===== config.mk =====
export PLATFORM = ihp-sg13g2
export DESIGN_NAME = fetch_stage
export DESIGN_NICKNAME = d
export VERILOG_FILES = /design/src/rtl/fetch_stage_pkg.sv /design/src/rtl/fetch_fifo.sv /design/src/rtl/fetch_stage.sv
export SDC_FILE = /design/constraint.sdc
export NUM_CORES = 1
export LEC_CHECK = 0
export BUFFER_PORTS_ARGS = -buffer_cell sg13g2_buf_2
export CORE_MARGIN = 20
export CORE_UTILIZATION = 48
export DETAILED_ROUTE_END_ITERATION = 8
export PLACE_DENSITY = 0.7
export SLEW_MARGIN = 10
export SYNTH_ARGS = -nofsm -noshare
export SYNTH_HDL_FRONTEND = slang
export SYNTH_SLANG_ARGS = --single-unit

===== constraint.sdc =====
create_clock -name clk -period 2.85 [get_ports clk]
set_clock_uncertainty 0.1 [all_clocks]
set_input_delay 0.57 -clock clk [delete_from_list [all_inputs] [get_ports clk]]
set_output_delay 0.57 -clock clk [all_outputs]
set_load 0.01 [all_outputs]

===== src/rtl/fetch_stage_pkg.sv =====
// Shared types and constants for the minuteCore fetch front end.
// Provides address/instruction widths, the fetch FSM state type, the FIFO
// entry layout and a saturating increment used by the optional counters.
package fetch_stage_pkg;

  localparam int unsigned ADDR_SIZE  = 31;
  localparam int unsigned INSTR_SIZE = 31;
  localparam int unsigned AW         = ADDR_SIZE + 1;
  localparam int unsigned IW         = INSTR_SIZE + 1;

  typedef enum logic [1:0] {
    StIdle = 2'd0,
    StReq  = 2'd1,
    StDrop = 2'd2
  } fetch_state_e;

  typedef struct packed {
    logic [AW-1:0] pc;
    logic [IW-1:0] instr;
  } fetch_entry_t;

  function automatic logic [31:0] sat_inc(input logic [31:0] v);
    return (v == 32'hFFFF_FFFF) ? v : v + 32'd1;
  endfunction

endpackage


===== src/rtl/fetch_fifo.sv =====
// Prefetch FIFO holding {pc, instr} entries for the fetch stage.
// Ports:
//   clk, reset        clock, asynchronous active-high reset
//   push, wdata       write an entry (accepted when not full, or full with pop)
//   pop               remove the head entry (ignored when empty)
//   flush             discard all entries; wins over push and pop
//   rdata             head entry, combinational
//   full, empty       occupancy flags
//   count             occupancy, 0..DEPTH
module fetch_fifo #(
  parameter int unsigned DEPTH = 4,
  parameter int unsigned WIDTH = 64
) (
  input  logic                       clk,
  input  logic                       reset,
  input  logic                       push,
  input  logic [WIDTH-1:0]           wdata,
  input  logic                       pop,
  input  logic                       flush,
  output logic [WIDTH-1:0]           rdata,
  output logic                       full,
  output logic                       empty,
  output logic [$clog2(DEPTH+1)-1:0] count
);

  localparam int unsigned PW = $clog2(DEPTH);
  localparam int unsigned CW = $clog2(DEPTH + 1);

  logic [WIDTH-1:0] mem_q [DEPTH];
  logic [PW-1:0]    wr_q, rd_q;
  logic [CW-1:0]    cnt_q;
  logic             do_push, do_pop;

  assign full    = (cnt_q == CW'(DEPTH));
  assign empty   = (cnt_q == '0);
  assign count   = cnt_q;
  assign rdata   = mem_q[rd_q];
  assign do_pop  = pop & ~empty;
  // Full plus pop frees the head slot in the same edge, so the write is safe.
  assign do_push = push & (~full | do_pop);

  always_ff @(posedge clk or posedge reset) begin
    if (reset) begin
      wr_q  <= '0;
      rd_q  <= '0;
      cnt_q <= '0;
    end else if (flush) begin
      wr_q  <= '0;
      rd_q  <= '0;
      cnt_q <= '0;
    end else begin
      // Depth is a power of two, so pointers wrap naturally.
      if (do_push) wr_q <= wr_q + PW'(1);
      if (do_pop)  rd_q <= rd_q + PW'(1);
      unique case ({do_push, do_pop})
        2'b10:   cnt_q <= cnt_q + CW'(1);
        2'b01:   cnt_q <= cnt_q - CW'(1);
        default: cnt_q <= cnt_q;
      endcase
    end
  end

  // Storage needs no reset; the head is only observed when count is non-zero.
  always_ff @(posedge clk) begin
    if (do_push && !flush) mem_q[wr_q] <= wdata;
  end

endmodule


===== src/rtl/fetch_stage.sv =====
// Instruction fetch front end: owns the PC, issues one imem read at a time,
// buffers returned words and hands {pc, instr} to decode over valid/ready.
// Redirects flush the buffer and retarget the PC; a response belonging to the
// flushed path is discarded.
// Optional feature: define FETCH_PERF_CNT_EN to add saturating perf counters.
// Ports:
//   clk, reset                      clock, asynchronous active-high reset
//   imem_rd_addr/enable             read request, held until imem_rd_ready
//   imem_rd_data/ready              one-cycle response strobe with data
//   redirect_valid/pc               taken branch/jump target from execute
//   dec_valid/ready/pc/instr        FIFO head towards decode
//   perf_fetch_cnt, perf_stall_cnt  words pushed / decode-starved cycles
//                                   (FETCH_PERF_CNT_EN only)
module fetch_stage
  import fetch_stage_pkg::*;
#(
  parameter logic [AW-1:0] RESET_PC   = '0,
  parameter int unsigned   FIFO_DEPTH = 4,
  parameter int unsigned   PC_STEP    = 4
) (
  input  logic          clk,
  input  logic          reset,
  output logic [AW-1:0] imem_rd_addr,
  output logic          imem_rd_enable,
  input  logic [IW-1:0] imem_rd_data,
  input  logic          imem_rd_ready,
  input  logic          redirect_valid,
  input  logic [AW-1:0] redirect_pc,
  output logic          dec_valid,
  input  logic          dec_ready,
  output logic [AW-1:0] dec_pc,
  output logic [IW-1:0] dec_instr
`ifdef FETCH_PERF_CNT_EN
  ,
  output logic [31:0]   perf_fetch_cnt,
  output logic [31:0]   perf_stall_cnt
`endif
);

  localparam int unsigned CW = $clog2(FIFO_DEPTH + 1);

  fetch_state_e  st_q, st_d;
  logic [AW-1:0] pc_q, pc_d;
  logic [AW-1:0] addr_q, addr_d;
  logic          en_q, en_d;
  logic          push, pop;
  logic          full, empty;
  logic [CW-1:0] count;
  fetch_entry_t  head;

  always_comb begin
    st_d   = st_q;
    pc_d   = pc_q;
    addr_d = addr_q;
    en_d   = en_q;
    push   = 1'b0;
    unique case (st_q)
      StIdle: begin
        if (redirect_valid) begin
          pc_d = redirect_pc;
        end else if (count < CW'(FIFO_DEPTH)) begin
          // Nothing is in flight in idle, so one free slot covers the next word.
          st_d   = StReq;
          en_d   = 1'b1;
          addr_d = pc_q;
        end
      end
      StReq: begin
        if (imem_rd_ready) begin
          st_d = StIdle;
          en_d = 1'b0;
          if (redirect_valid) begin
            pc_d = redirect_pc;
          end else begin
            push = ~full;
            pc_d = pc_q + AW'(PC_STEP);
          end
        end else if (redirect_valid) begin
          st_d = StDrop;
          pc_d = redirect_pc;
        end
      end
      StDrop: begin
        if (redirect_valid) pc_d = redirect_pc;
        if (imem_rd_ready) begin
          st_d = StIdle;
          en_d = 1'b0;
        end
      end
      default: begin
        st_d = StIdle;
        en_d = 1'b0;
      end
    endcase
  end

  always_ff @(posedge clk or posedge reset) begin
    if (reset) begin
      st_q   <= StIdle;
      pc_q   <= RESET_PC;
      addr_q <= RESET_PC;
      en_q   <= 1'b0;
    end else begin
      st_q   <= st_d;
      pc_q   <= pc_d;
      addr_q <= addr_d;
      en_q   <= en_d;
    end
  end

  // A redirect flushes the FIFO and suppresses the same-cycle pop.
  assign pop = ~empty & dec_ready & ~redirect_valid;

  fetch_fifo #(
    .DEPTH (FIFO_DEPTH),
    .WIDTH (AW + IW)
  ) u_fifo (
    .clk   (clk),
    .reset (reset),
    .push  (push),
    .wdata ({addr_q, imem_rd_data}),
    .pop   (pop),
    .flush (redirect_valid),
    .rdata (head),
    .full  (full),
    .empty (empty),
    .count (count)
  );

  assign imem_rd_addr   = addr_q;
  assign imem_rd_enable = en_q;
  assign dec_valid      = ~empty;
  assign dec_pc         = empty ? '0 : head.pc;
  assign dec_instr      = empty ? '0 : head.instr;

`ifdef FETCH_PERF_CNT_EN
  logic [31:0] fetch_cnt_q, stall_cnt_q;

  always_ff @(posedge clk or posedge reset) begin
    if (reset) begin
      fetch_cnt_q <= '0;
      stall_cnt_q <= '0;
    end else begin
      if (push)                  fetch_cnt_q <= sat_inc(fetch_cnt_q);
      if (dec_ready && empty)    stall_cnt_q <= sat_inc(stall_cnt_q);
    end
  end

  assign perf_fetch_cnt = fetch_cnt_q;
  assign perf_stall_cnt = stall_cnt_q;
`endif

endmodule


; Yosys cells after proc, flatten, opt, wreduce, memory -nomap -nowiden
; Memory sizes are Yosys's and may differ from the RTL's.
; Index checks and enable logic that the tools add are counted.
; Widths: inputs -> output; s select.
[op_classes]
n_eq_ne = 10
bitwise_logic = 8
n_mux = 27
reduce_logical = 13
add_sub_neg = 5
magnitude_cmp = 1
[op_table]
columns = cell, n
row1 = $mux 32, 5
row2 = $pmux 32 s2, 1
row3 = $add 32x3->32 const B, 1
row4 = $mux 2, 9
row5 = $mux 1, 8
row6 = $ne 2x2->1 const B, 3
row7 = $pmux 2 s3, 1
row8 = $pmux 3 s2, 1
row9 = $reduce_and 3->1, 2
row10 = $reduce_bool 2->1, 3
row11 = $add 2x1->2 const B, 2
row12 = $and 1x1->1, 4
row13 = $eq 2x1->1 const B, 2
row14 = $eq 2x2->1 const B, 2
row15 = $reduce_and 4->1, 1
row16 = $reduce_or 2->1, 2
row17 = $add 3x1->3 const B, 1
row18 = $eq 3x3->1 const B, 1
row19 = $logic_not 3->1, 1
row20 = $lt 3x3->1 const B, 1
row21 = $mux 3, 1
row22 = $ne 3x3->1 const B, 1
row23 = $not 1->1, 3
row24 = $reduce_bool 3->1, 1
row25 = other kinds (7), 7
[totals]
register_bits = 74
n_memories = 1
ramBits = 256
out_inout_bits = 98
input_bits = 69
wordCells = 72
[memory_table]
columns = name, words, word_bits, rd, rd_ports_with_merged_regs, wr, line_no
row1 = u_fifo.mem_q, 4, 64, 1, 0, 1, fetch_fifo.sv:29  ; logic [WIDTH-1:0] mem_q [DEPTH];

; Longest topological paths before layout
; Gate-level depths: netlist of run 1.
[logic_depth]
depth_word = 10
ltp_mapped = 9
ltp_nobuf = 5

; By module
; A second synthesis of run 1 with hierarchy kept.
[hier_totals]
hier_cells = 1105
area_unflattened_um2 = 28810.5
[by_module_without_submodules]
columns = mod, cells_each, area_per_inst_um2, seq_area_each_um2, n_inst
row1 = fetch_fifo, 681, 21794.5, 12884.1, 1
row2 = fetch_stage, 424, 7015.9, 3282.2, 1

; Worst setup path after synthesis of run 1
; Ideal clock, no wire load.
[synth_path]
kind = input port to flip-flop
startpoint = in imem_rd_ready
endpoint = reg pc_q[31]
slack_ns = 1.075
cell_stages = 9
setup_ns = 0.118
t_required_ns = 2.632
path_buffers = 4
t_arrival_ns = 1.557
path_cell_list = buf_8 nand3b_1 buf_4 or2_1 buf_2 or4_1 buf_2 or4_1 and4_1
[synth_between]
elab_chain_cells = 2
[synth_lines]
columns = item, line_no
row1 = "start, declared", fetch_stage.sv:26  ; input logic imem_rd_ready,
row2 = $mux 32, fetch_stage.sv:69  ; if (imem_rd_ready) begin
row3 = $pmux 32 s2, fetch_stage.sv:57  ; unique case (st_q)
row4 = "end signal, assigned", fetch_stage.sv:105  ; pc_q <= pc_d;
row5 = "end, declared", fetch_stage.sv:43  ; logic [AW-1:0] pc_q, pc_d;
; No other way between the ends.
; A chain may end at the register's enable or synchronous reset.

; Worst setup path in the final report of run 1
[layout_path]
startpoint = reg u_fifo.rd_q[0]
endpoint = out dec_instr[17]
[layout_between]
elab_chain_cells = 2
[layout_lines]
columns = item, line_no
row1 = "start, declared", fetch_fifo.sv:30  ; logic [PW-1:0] wr_q, rd_q;
row2 = "start signal, assigned", fetch_fifo.sv:54  ; if (do_pop) rd_q <= rd_q + PW'(1);
row3 = $mem_v2 4x64, --
row4 = $mux 32, fetch_stage.sv:134  ; assign dec_instr = empty ? '0 : head.instr;
row5 = "end, declared", fetch_stage.sv:32  ; output logic [IW-1:0] dec_instr
; No other way between the ends.

==> reports/metrics.json, run 1 <==
{
  "outcome": {
    "run_status": "finished clean"
  },
  "global_route": {
    "largest_net_degree_at_the_start_of_global_routing": 9,
    "grt_antenna_before_repair": 0,
    "global_route_wire_length_before_repair_um": 77900,
    "track_usage_pct": 8.37,
    "via_count_of_the_first_global_routing_pass": 10600,
    "grt_overflow_total": 0
  },
  "critical_path": {
    "path_max_fanout": 8,
    "cp.arrival_ps": 1700,
    "critical_path.endpoint": "dec_instr[17]",
    "cp_num_cells": 5,
    "setup.worst_path.class": "reg2out",
    "timing.critical_path.mode_cell": "buf_2",
    "crit_path_start": "u_fifo.rd_q[0]",
    "reg2regPathDepth": 7,
    "worstSetupStartpointType": "flip-flop",
    "slowest_stage": "buf_1",
    "reg2reg_setup_slack_ps": 1050,
    "crit_family": "buffers and inverters",
    "cell_by_cell_trace_of_the_critical_path": "buf_1 -> buf_2 -> mux4_1 -> and2_1 -> buf_2",
    "crit_required_ps": 2180,
    "cp_slowest_stage_delay_ps": 320,
    "crit_path_end_kind": "primary output",
    "crit_buf_inv": 3,
    "worst_r2r_endpoint": "u_fifo.mem_q[0][20]",
    "worstReg2RegStart": "st_q[1]"
  },
  "clock_network": {
    "buffers_from_clock_root_to_sink_at_most": 3,
    "post_cts.repair.setup_buffers": 0,
    "tritoncts_num_sinks": 330,
    "cts.reportedPaths.clkPinSlew_ps": 30,
    "clock_tree.htree_level_count": 3,
    "cts_repair_resize_count": 0,
    "cts_buffers": 51,
    "tritoncts": "done",
    "root_buffer": "buf_8",
    "insertion_delay_ps": 330,
    "cts-hold-fix-buffers": 0
  },
  "floorplanning": {
    "top_level_ports": 167,
    "dieArea_um2": 79400,
    "die_h_um": 282,
    "core_footprint_um2": 57500,
    "placement_rows": 63,
    "tapcell.inserted": 0,
    "floorplan.die.width_um": 282,
    "effective_utilization_at_floorplan_pct": 48.8
  },
  "sta": {
    "setup_viol_count_final": 0,
    "grt_setup_unrepaired": "false",
    "hold_viol": 0,
    "final.period_utilization_pct": 83.3,
    "drv_fanout": 0,
    "drv_slew": 0,
    "max_slew.worst_pin.slew_ps": 494,
    "setup-tns-final_ps": 0,
    "final.min_clock_period_ps": 2370,
    "highest_attainable_clock_frequency_ghz": 0.421,
    "worst_slew_margin_rel_pct": 80.3
  },
  "route": {
    "wirelength_um": 51000,
    "route.detailed.drc": 0,
    "first_iter_violations": 429,
    "via_count": 9509,
    "routed_wire_length_per_instance_um": 31.8,
    "ant_nets": 0,
    "vias_per_cell": 5.94,
    "first_pass_iteration_count_of_the_detailed_router": 4
  },
  "power": {
    "totalPowerFinal_w": 0.0134,
    "ir_worst_vdd_v": 0.00654,
    "power_leakage_nw": 1720,
    "p_per_area_nw_per_um2": 398
  },
  "yosys": {
    "ys_top_cells_by_count": "dfrbpq_1, mux2_1, and2_1",
    "synthMostInstantiatedCell": "dfrbpq_1",
    "netlist.top_cell.by_area": "dfrbpq_1",
    "syn_area_per_cell_um2": 25.5,
    "synth.lib_cells_used.distinct": 36,
    "syn-instance-count": 1102,
    "syn-cell-area_um2": 28100,
    "postSynthRegisterBits": 330,
    "postSynth.topFlopCell": "dfrbpq_1",
    "synth.yosys.seq_area_share_pct": 57.6,
    "post_synth_main_area_contributors": "dfrbpq_1, mux2_1, mux4_1",
    "synth_top_area_share_pct": 57.6,
    "synth_warnings": 1
  },
  "place": {
    "dp_hpwl_um": 38600,
    "numPortBuffers": 166,
    "place.gp.congestion": 0.545
  },
  "finish": {
    "area_growth_pct": 20.0,
    "insertedDiodeCount": 0,
    "final_util_pct": 58.6,
    "layout-drive-gt1-share_pct": 15.5,
    "number_of_nets_at_the_end_of_the_flow": 1666
  },
  "min_path": {
    "hold_depth": 1,
    "hold_class": "reg2reg"
  },
  "job": {
    "max_cap_viol_count": 0
  }
}
worst register-to-register path, stage delays in order, from the launching register on:
cell and delay, ps:
dfrbpq_1 240, nor2_2 130, and3_2 210, nand2_1 70, nor3_1 100, buf_1 280, buf_1 330, mux2_1 230
registers in the layout, summed over array words and instances, names as in the netlist:
register and flops:
u_fifo.mem_q 256, imem_rd_addr 32, pc_q 32, u_fifo.count 3, st_q 2, u_fifo.rd_q 2, u_fifo.wr_q 2, imem_rd_enable 1
stage by stage:
stage,worst slack [ps],instance area [um2],instances,hold WS (ps)
global placement,611,31200,1544,204
floorplan,684,29900,1357,171
CTS,383,33700,1602,217
detailed placement,584,31200,1544,209
finish,476,33700,1602,213
global route,291,33700,1602,223
worst min-delay path by stage:
stage,end,start,slack [ps]
global placement,pc_q[4],pc_q[4],200
global route,u_fifo.mem_q[3][23],u_fifo.mem_q[3][23],220
detailed placement,u_fifo.mem_q[0][22],u_fifo.mem_q[0][22],210
finish,u_fifo.mem_q[3][23],u_fifo.mem_q[3][23],210
floorplan,pc_q[4],pc_q[4],170
CTS,u_fifo.mem_q[0][33],u_fifo.mem_q[0][33],220
cell families after synthesis:
kind of cell | share of synthesized area [%]
buffers and inverters | 3.90
XOR/XNOR | 0.362
other | 0.0259
AND/OR/NAND/NOR | 7.89
multiplexers | 27.7
flip-flops | 57.6
AO/OA/AOI/OAI | 2.53
power breakdown:
| group | switching [W] | internal, W | total [W] |
|---|---|---|---|
| Combinational | 0.000532 | 0.000929 | 0.00146 |
| Clock | 0.00138 | 0.00271 | 0.00409 |
| Sequential | 0.000426 | 0.00743 | 0.00785 |
placed cells by master, fill, tap and decap left out, types with 19 or more instances in the layout:
cell type / synthesis / final
and2_1: 72 / 72
buf_1: 43 / 100
buf_16: 0 / 49
buf_2: 17 / 181
dfrbpq_1: 330 / 330
mux2_1: 294 / 294
mux4_1: 64 / 64
nand3_1: 19 / 19
nor2_1: 37 / 37
nor3_1: 19 / 19
o21ai_1: 27 / 27
tiehi: 1 / 256
layer usage:
metal	vias up	track usage, %	routed length, um
Metal5	-	0	0
Metal4	0	0	655
Metal3	89	14.1	23800
Metal2	4351	19.9	26500
Metal1	5069	-	-
layout make-up:
| type | count | area, um2 |
|---|---|---|
| Inverter | 10 | 54.4 |
| Sequential cell | 330 | 16200 |
| Multi-Input combinational cell | 667 | 10800 |
| Clock buffer | 58 | 2430 |
| Timing Repair Buffer | 281 | 2370 |
| Fill cell | 2836 | 23800 |
| Tie cell | 256 | 1860 |
(Power assumes the default switching activity.)
==> run 2, diff against run 1 <==
==> constraint.sdc (replaced) <==
create_clock -name clk -period 2.3 [get_ports clk]
set_clock_uncertainty 0.1 [all_clocks]
set_input_delay 0.46 -clock clk [delete_from_list [all_inputs] [get_ports clk]]
set_output_delay 0.46 -clock clk [all_outputs]
set_load 0.01 [all_outputs]
==> run 2 against run 1 <==
  * Global-route usage is 0.12 points lower
  * Routed wire length down 1.5%
  * Via count down 0.27%
  * Critical path type unchanged
  * Largest power group unchanged
  * Highest routed layer unchanged
==> reports/metrics.json, run 2 (synthesized netlist as in run 1, its figures left out) <==
{
  "finish": {
    "area_growth_pct": 20.3,
    "largest-register": "u_fifo.mem_q",
    "final_util_pct": 58.7,
    "layout-drive-gt1-share_pct": 16.2,
    "post_layout_nonfiller_instances": 1604,
    "largest_register_ffs": 256,
    "commonest_cells_after_routing_fill_and_taps_aside": "dfrbpq_1, mux2_1, tiehi",
    "insertedDiodeCount": 0,
    "layout.cells.most_common": "dfrbpq_1",
    "number_of_nets_at_the_end_of_the_flow": 1668
  },
  "critical_path": {
    "cp.arrival_ps": 1520,
    "setup.worst_path.class": "reg2out",
    "crit_path_start": "u_fifo.count[2]",
    "cell_by_cell_trace_of_the_critical_path": "or3_2 -> buf_1 -> buf_1 -> and2_1 -> buf_2",
    "worstSetupStartpointType": "flip-flop",
    "crit_required_ps": 1740,
    "slowest_stage": "dfrbpq_1",
    "cp_slowest_stage_delay_ps": 260,
    "timing.critical_path.mode_cell": "buf_1",
    "reg2regPathDepth": 5,
    "worstReg2RegStart": "pc_q[2]",
    "cp_num_cells": 5,
    "crit_buf_inv": 3,
    "crit_family": "buffers and inverters",
    "path_max_fanout": 8,
    "crit_path_end_kind": "primary output"
  },
  "sta": {
    "max_slew.worst_pin.slew_ps": 436,
    "highest_attainable_clock_frequency_ghz": 0.480,
    "hold_ws_ps": 214,
    "final.min_clock_period_ps": 2080,
    "drv_fanout": 0,
    "grt_setup_unrepaired": "false",
    "setup_viol_count_final": 0,
    "drv_slew": 0,
    "final.period_utilization_pct": 90.6,
    "worst_slew_margin_rel_pct": 82.6,
    "hold_viol": 0,
    "setup-tns-final_ps": 0
  },
  "clock_network": {
    "cts-hold-fix-buffers": 0,
    "clock_tree.htree_level_count": 3,
    "cts.reportedPaths.clkPinSlew_ps": 30,
    "buffers_from_clock_root_to_sink_at_most": 3,
    "insertion_delay_ps": 310,
    "cts_repair_resize_count": 0,
    "tritoncts_num_sinks": 330,
    "post_cts.repair.setup_buffers": 0,
    "cts_buffers": 51,
    "root_buffer": "buf_8",
    "tritoncts": "done"
  },
  "place": {
    "numPortBuffers": 166,
    "dp_hpwl_um": 38300,
    "place.detailed.instances": 1546,
    "place.gp.congestion": 0.546
  },
  "floorplanning": {
    "floorplan.die.width_um": 282,
    "die_h_um": 282,
    "top_level_ports": 167,
    "placement_rows": 63,
    "core_footprint_um2": 57500,
    "tapcell.inserted": 0,
    "dieArea_um2": 79400,
    "effective_utilization_at_floorplan_pct": 48.8
  },
  "global_route": {
    "global_route_wire_length_before_repair_um": 77700,
    "grt_antenna_before_repair": 0,
    "via_count_of_the_first_global_routing_pass": 10700,
    "grt_overflow_total": 0,
    "track_usage_pct": 8.25,
    "largest_net_degree_at_the_start_of_global_routing": 9
  },
  "job": {
    "max_cap_viol_count": 0
  },
  "min_path": {
    "hold_class": "reg2reg",
    "timing.hold.worst.start": "u_fifo.mem_q[0][18]",
    "hold_depth": 1
  },
  "route": {
    "vias_per_cell": 5.91,
    "first_pass_iteration_count_of_the_detailed_router": 4,
    "ant_nets": 0,
    "via_count": 9483,
    "first_iter_violations": 422,
    "routed_wire_length_per_instance_um": 31.3,
    "route.detailed.drc": 0,
    "wirelength_um": 50200
  },
  "power": {
    "ir_worst_vdd_v": 0.00853,
    "p_per_area_nw_per_um2": 491,
    "power_leakage_nw": 1730,
    "totalPowerFinal_w": 0.0166
  },
  "outcome": {
    "run_status": "finished clean"
  }
}
run 2: path summary, 6_finish.rpt:
| path | end | slack (ps) |
|---|---|---|
| setup / recovery | dec_pc[13] | 220 |
| hold / removal | u_fifo.mem_q[0][18] | 210 |
| setup reg to reg | pc_q[20] | 500 |
| hold reg to reg | u_fifo.mem_q[0][18] | 210 |
| max in group asynchronous | pc_q[21] | 1130 |
| min in group asynchronous | pc_q[12] | 390 |
run 2: layout make-up:
| cell class | count | area [um2] |
|---|---|---|
| Tie cell | 256 | 1860 |
| Inverter | 10 | 54.4 |
| Fill cell | 2809 | 23700 |
| Sequential cell | 330 | 16200 |
| Multi-Input combinational cell | 667 | 10800 |
| Timing Repair Buffer | 283 | 2440 |
| Clock buffer | 58 | 2430 |
run 2: metal layers:
metal | track usage (%) | wire length (um) | up-vias
Metal5 | 0 | 0 | -
Metal4 | 0 | 647 | 0
Metal3 | 14.2 | 23700 | 112
Metal2 | 19.3 | 25900 | 4304
Metal1 | - | - | 5067
run 2: power breakdown:
group / switching, W / internal (W)
registers: 0.000526 / 0.00921
clock network: 0.00168 / 0.00336
logic: 0.000658 / 0.00115
run 2: metrics by stage:
stage	instance area, um2	worst slack (ps)
detailed placement	31300	250
global route	33800	65.5
finish	33800	215
CTS	33800	37.3
global placement	31300	289
floorplan	29900	244
==> run 3, diff against run 2 <==
--- a/config.mk
+++ b/config.mk
@@ -7,9 +7,11 @@
 export LEC_CHECK = 0
 export BUFFER_PORTS_ARGS = -buffer_cell sg13g2_buf_2
 export CORE_MARGIN = 20
-export CORE_UTILIZATION = 48
+export CORE_UTILIZATION = 50
+export CTS_BUF_LIST = sg13g2_buf_16
 export DETAILED_ROUTE_END_ITERATION = 8
-export PLACE_DENSITY = 0.7
+export HOLD_SLACK_MARGIN = 0.08
+export PLACE_DENSITY = 0.73
 export SLEW_MARGIN = 10
 export SYNTH_ARGS = -nofsm -noshare
 export SYNTH_HDL_FRONTEND = slang
==> run 3 against run 2 <==
  * Combinational power barely moved
  * Final area grew 0.89%
  * Sequential cell count did not move
  * Largest cell class unchanged
==> reports/metrics.json, run 3 (synthesized netlist as in run 1, its figures left out) <==
{
  "outcome": {
    "run_status": "finished clean"
  },
  "sta": {
    "drv_slew": 0,
    "max_slew.worst_pin.slew_ps": 429,
    "grt_setup_unrepaired": "false",
    "drv_fanout": 0,
    "highest_attainable_clock_frequency_ghz": 0.475,
    "worst_slew_margin_rel_pct": 82.9,
    "hold_viol": 0,
    "final.period_utilization_pct": 91.5,
    "final.min_clock_period_ps": 2100,
    "setup-tns-final_ps": 0,
    "setup_viol_count_final": 0
  },
  "clock_network": {
    "cts-hold-fix-buffers": 0,
    "buffers_from_clock_root_to_sink_at_most": 3,
    "cts_buffers": 51,
    "tritoncts_num_sinks": 330,
    "post_cts.repair.setup_buffers": 0,
    "root_buffer": "buf_16",
    "cts_repair_resize_count": 0,
    "insertion_delay_ps": 270,
    "clock_tree.htree_level_count": 3,
    "tritoncts": "done",
    "cts.reportedPaths.clkPinSlew_ps": 20
  },
  "finish": {
    "largest_register_ffs": 256,
    "largest-register": "u_fifo.mem_q",
    "layout.cells.most_common": "dfrbpq_1",
    "final_util_pct": 62.4,
    "commonest_cells_after_routing_fill_and_taps_aside": "dfrbpq_1, mux2_1, tiehi",
    "number_of_nets_at_the_end_of_the_flow": 1675,
    "area_growth_pct": 21.3,
    "insertedDiodeCount": 0,
    "fillers": 2535,
    "layout-drive-gt1-share_pct": 16.5
  },
  "power": {
    "totalPowerFinal_w": 0.0170,
    "power_leakage_nw": 1530,
    "p_per_area_nw_per_um2": 499,
    "ir_worst_vdd_v": 0.00673
  },
  "route": {
    "ant_nets": 0,
    "route.detailed.drc": 0,
    "wirelength_um": 51000,
    "route.metal3.wl_um": 23500,
    "vias_per_cell": 5.93,
    "wire_length_on_metal2_um": 26800,
    "routed_wire_length_per_instance_um": 31.6,
    "via_count": 9558,
    "first_iter_violations": 398,
    "metal4_wirelength_um": 659,
    "first_pass_iteration_count_of_the_detailed_router": 4
  },
  "critical_path": {
    "cp.arrival_ps": 1540,
    "worstSetupStartpointType": "flip-flop",
    "setup.worst_path.class": "reg2out",
    "path_max_fanout": 8,
    "crit_path_end_kind": "primary output",
    "reg2reg_setup_slack_ps": 500,
    "crit_required_ps": 1740
  },
  "global_route": {
    "track_usage_pct": 8.60,
    "grt_overflow_total": 0,
    "via_count_of_the_first_global_routing_pass": 10500,
    "grt_antenna_before_repair": 0,
    "global_route_wire_length_before_repair_um": 77500,
    "largest_net_degree_at_the_start_of_global_routing": 9
  },
  "job": {
    "max_cap_viol_count": 0
  },
  "floorplanning": {
    "core_footprint_um2": 54600,
    "dieArea_um2": 76700,
    "placement_rows": 61,
    "top_level_ports": 167,
    "tapcell.inserted": 0,
    "die_h_um": 277,
    "effective_utilization_at_floorplan_pct": 51.4,
    "floorplan.die.width_um": 277
  },
  "place": {
    "place.gp.congestion": 0.534,
    "numPortBuffers": 166,
    "dp_hpwl_um": 38800
  },
  "min_path": {
    "hold_class": "reg2reg"
  }
}
==> run 3: cell types whose count changed in the layout (fill, tap and decap cells not counted), sizes merged <==
| cell | previous run | this run |
|---|---|---|
| buf | 341 | 348 |
==> run 3: through the flow <==
stage                     cells  instance area [um2]  setup WS (ps)  hold slack, ps
after detailed placement   1553                31400            365             199
after floorplan            1357                29900            244             171
after CTS                  1611                34100            131             208
final                      1611                34100            197             209
after global placement     1553                31400            381             196
after global routing       1611                34100           64.1             224
==> run 3: critical path, stage by stage (launching register included) <==
cell and delay, ps:
dfrbpq_1 360, buf_1 420, mux4_1 330, and2_1 90, buf_2 80
==> run 3: worst paths after layout <==
check                                      to  cells past startpoint      startpoint
max in group asynchronous            pc_q[21]                      4           reset
min                                   pc_q[4]                      2         pc_q[4]
min in group asynchronous      u_fifo.rd_q[1]                      2           reset
max                                dec_pc[11]                      4  u_fifo.rd_q[0]
max reg2reg                u_fifo.mem_q[3][3]                      8         st_q[1]
min reg2reg                           pc_q[4]                      2         pc_q[4]
==> run 3: report_power, final <==
group,switching (W),internal [W],total (W)
sequential,0.000538,0.00921,0.00975
combinational,0.000667,0.00116,0.00182
clock,0.00175,0.00366,0.00541
==> run 3: final cells by class <==
type	instances	area [um2]	area share, %
sequential	330	16200	47.5
timing repair buffer	290	2550	7.48
multi-input combinational	667	10800	31.7
inverter	10	54.4	0.160
clock buffer	58	2630	7.72
tie	256	1860	5.45
==> run 3: layer usage <==
metal / part of all wire [%] / track usage [%]
Metal2: 53 / 20.8
Metal3: 46 / 14.2
Metal4: 1.3 / 0
Metal5: 0 / 0
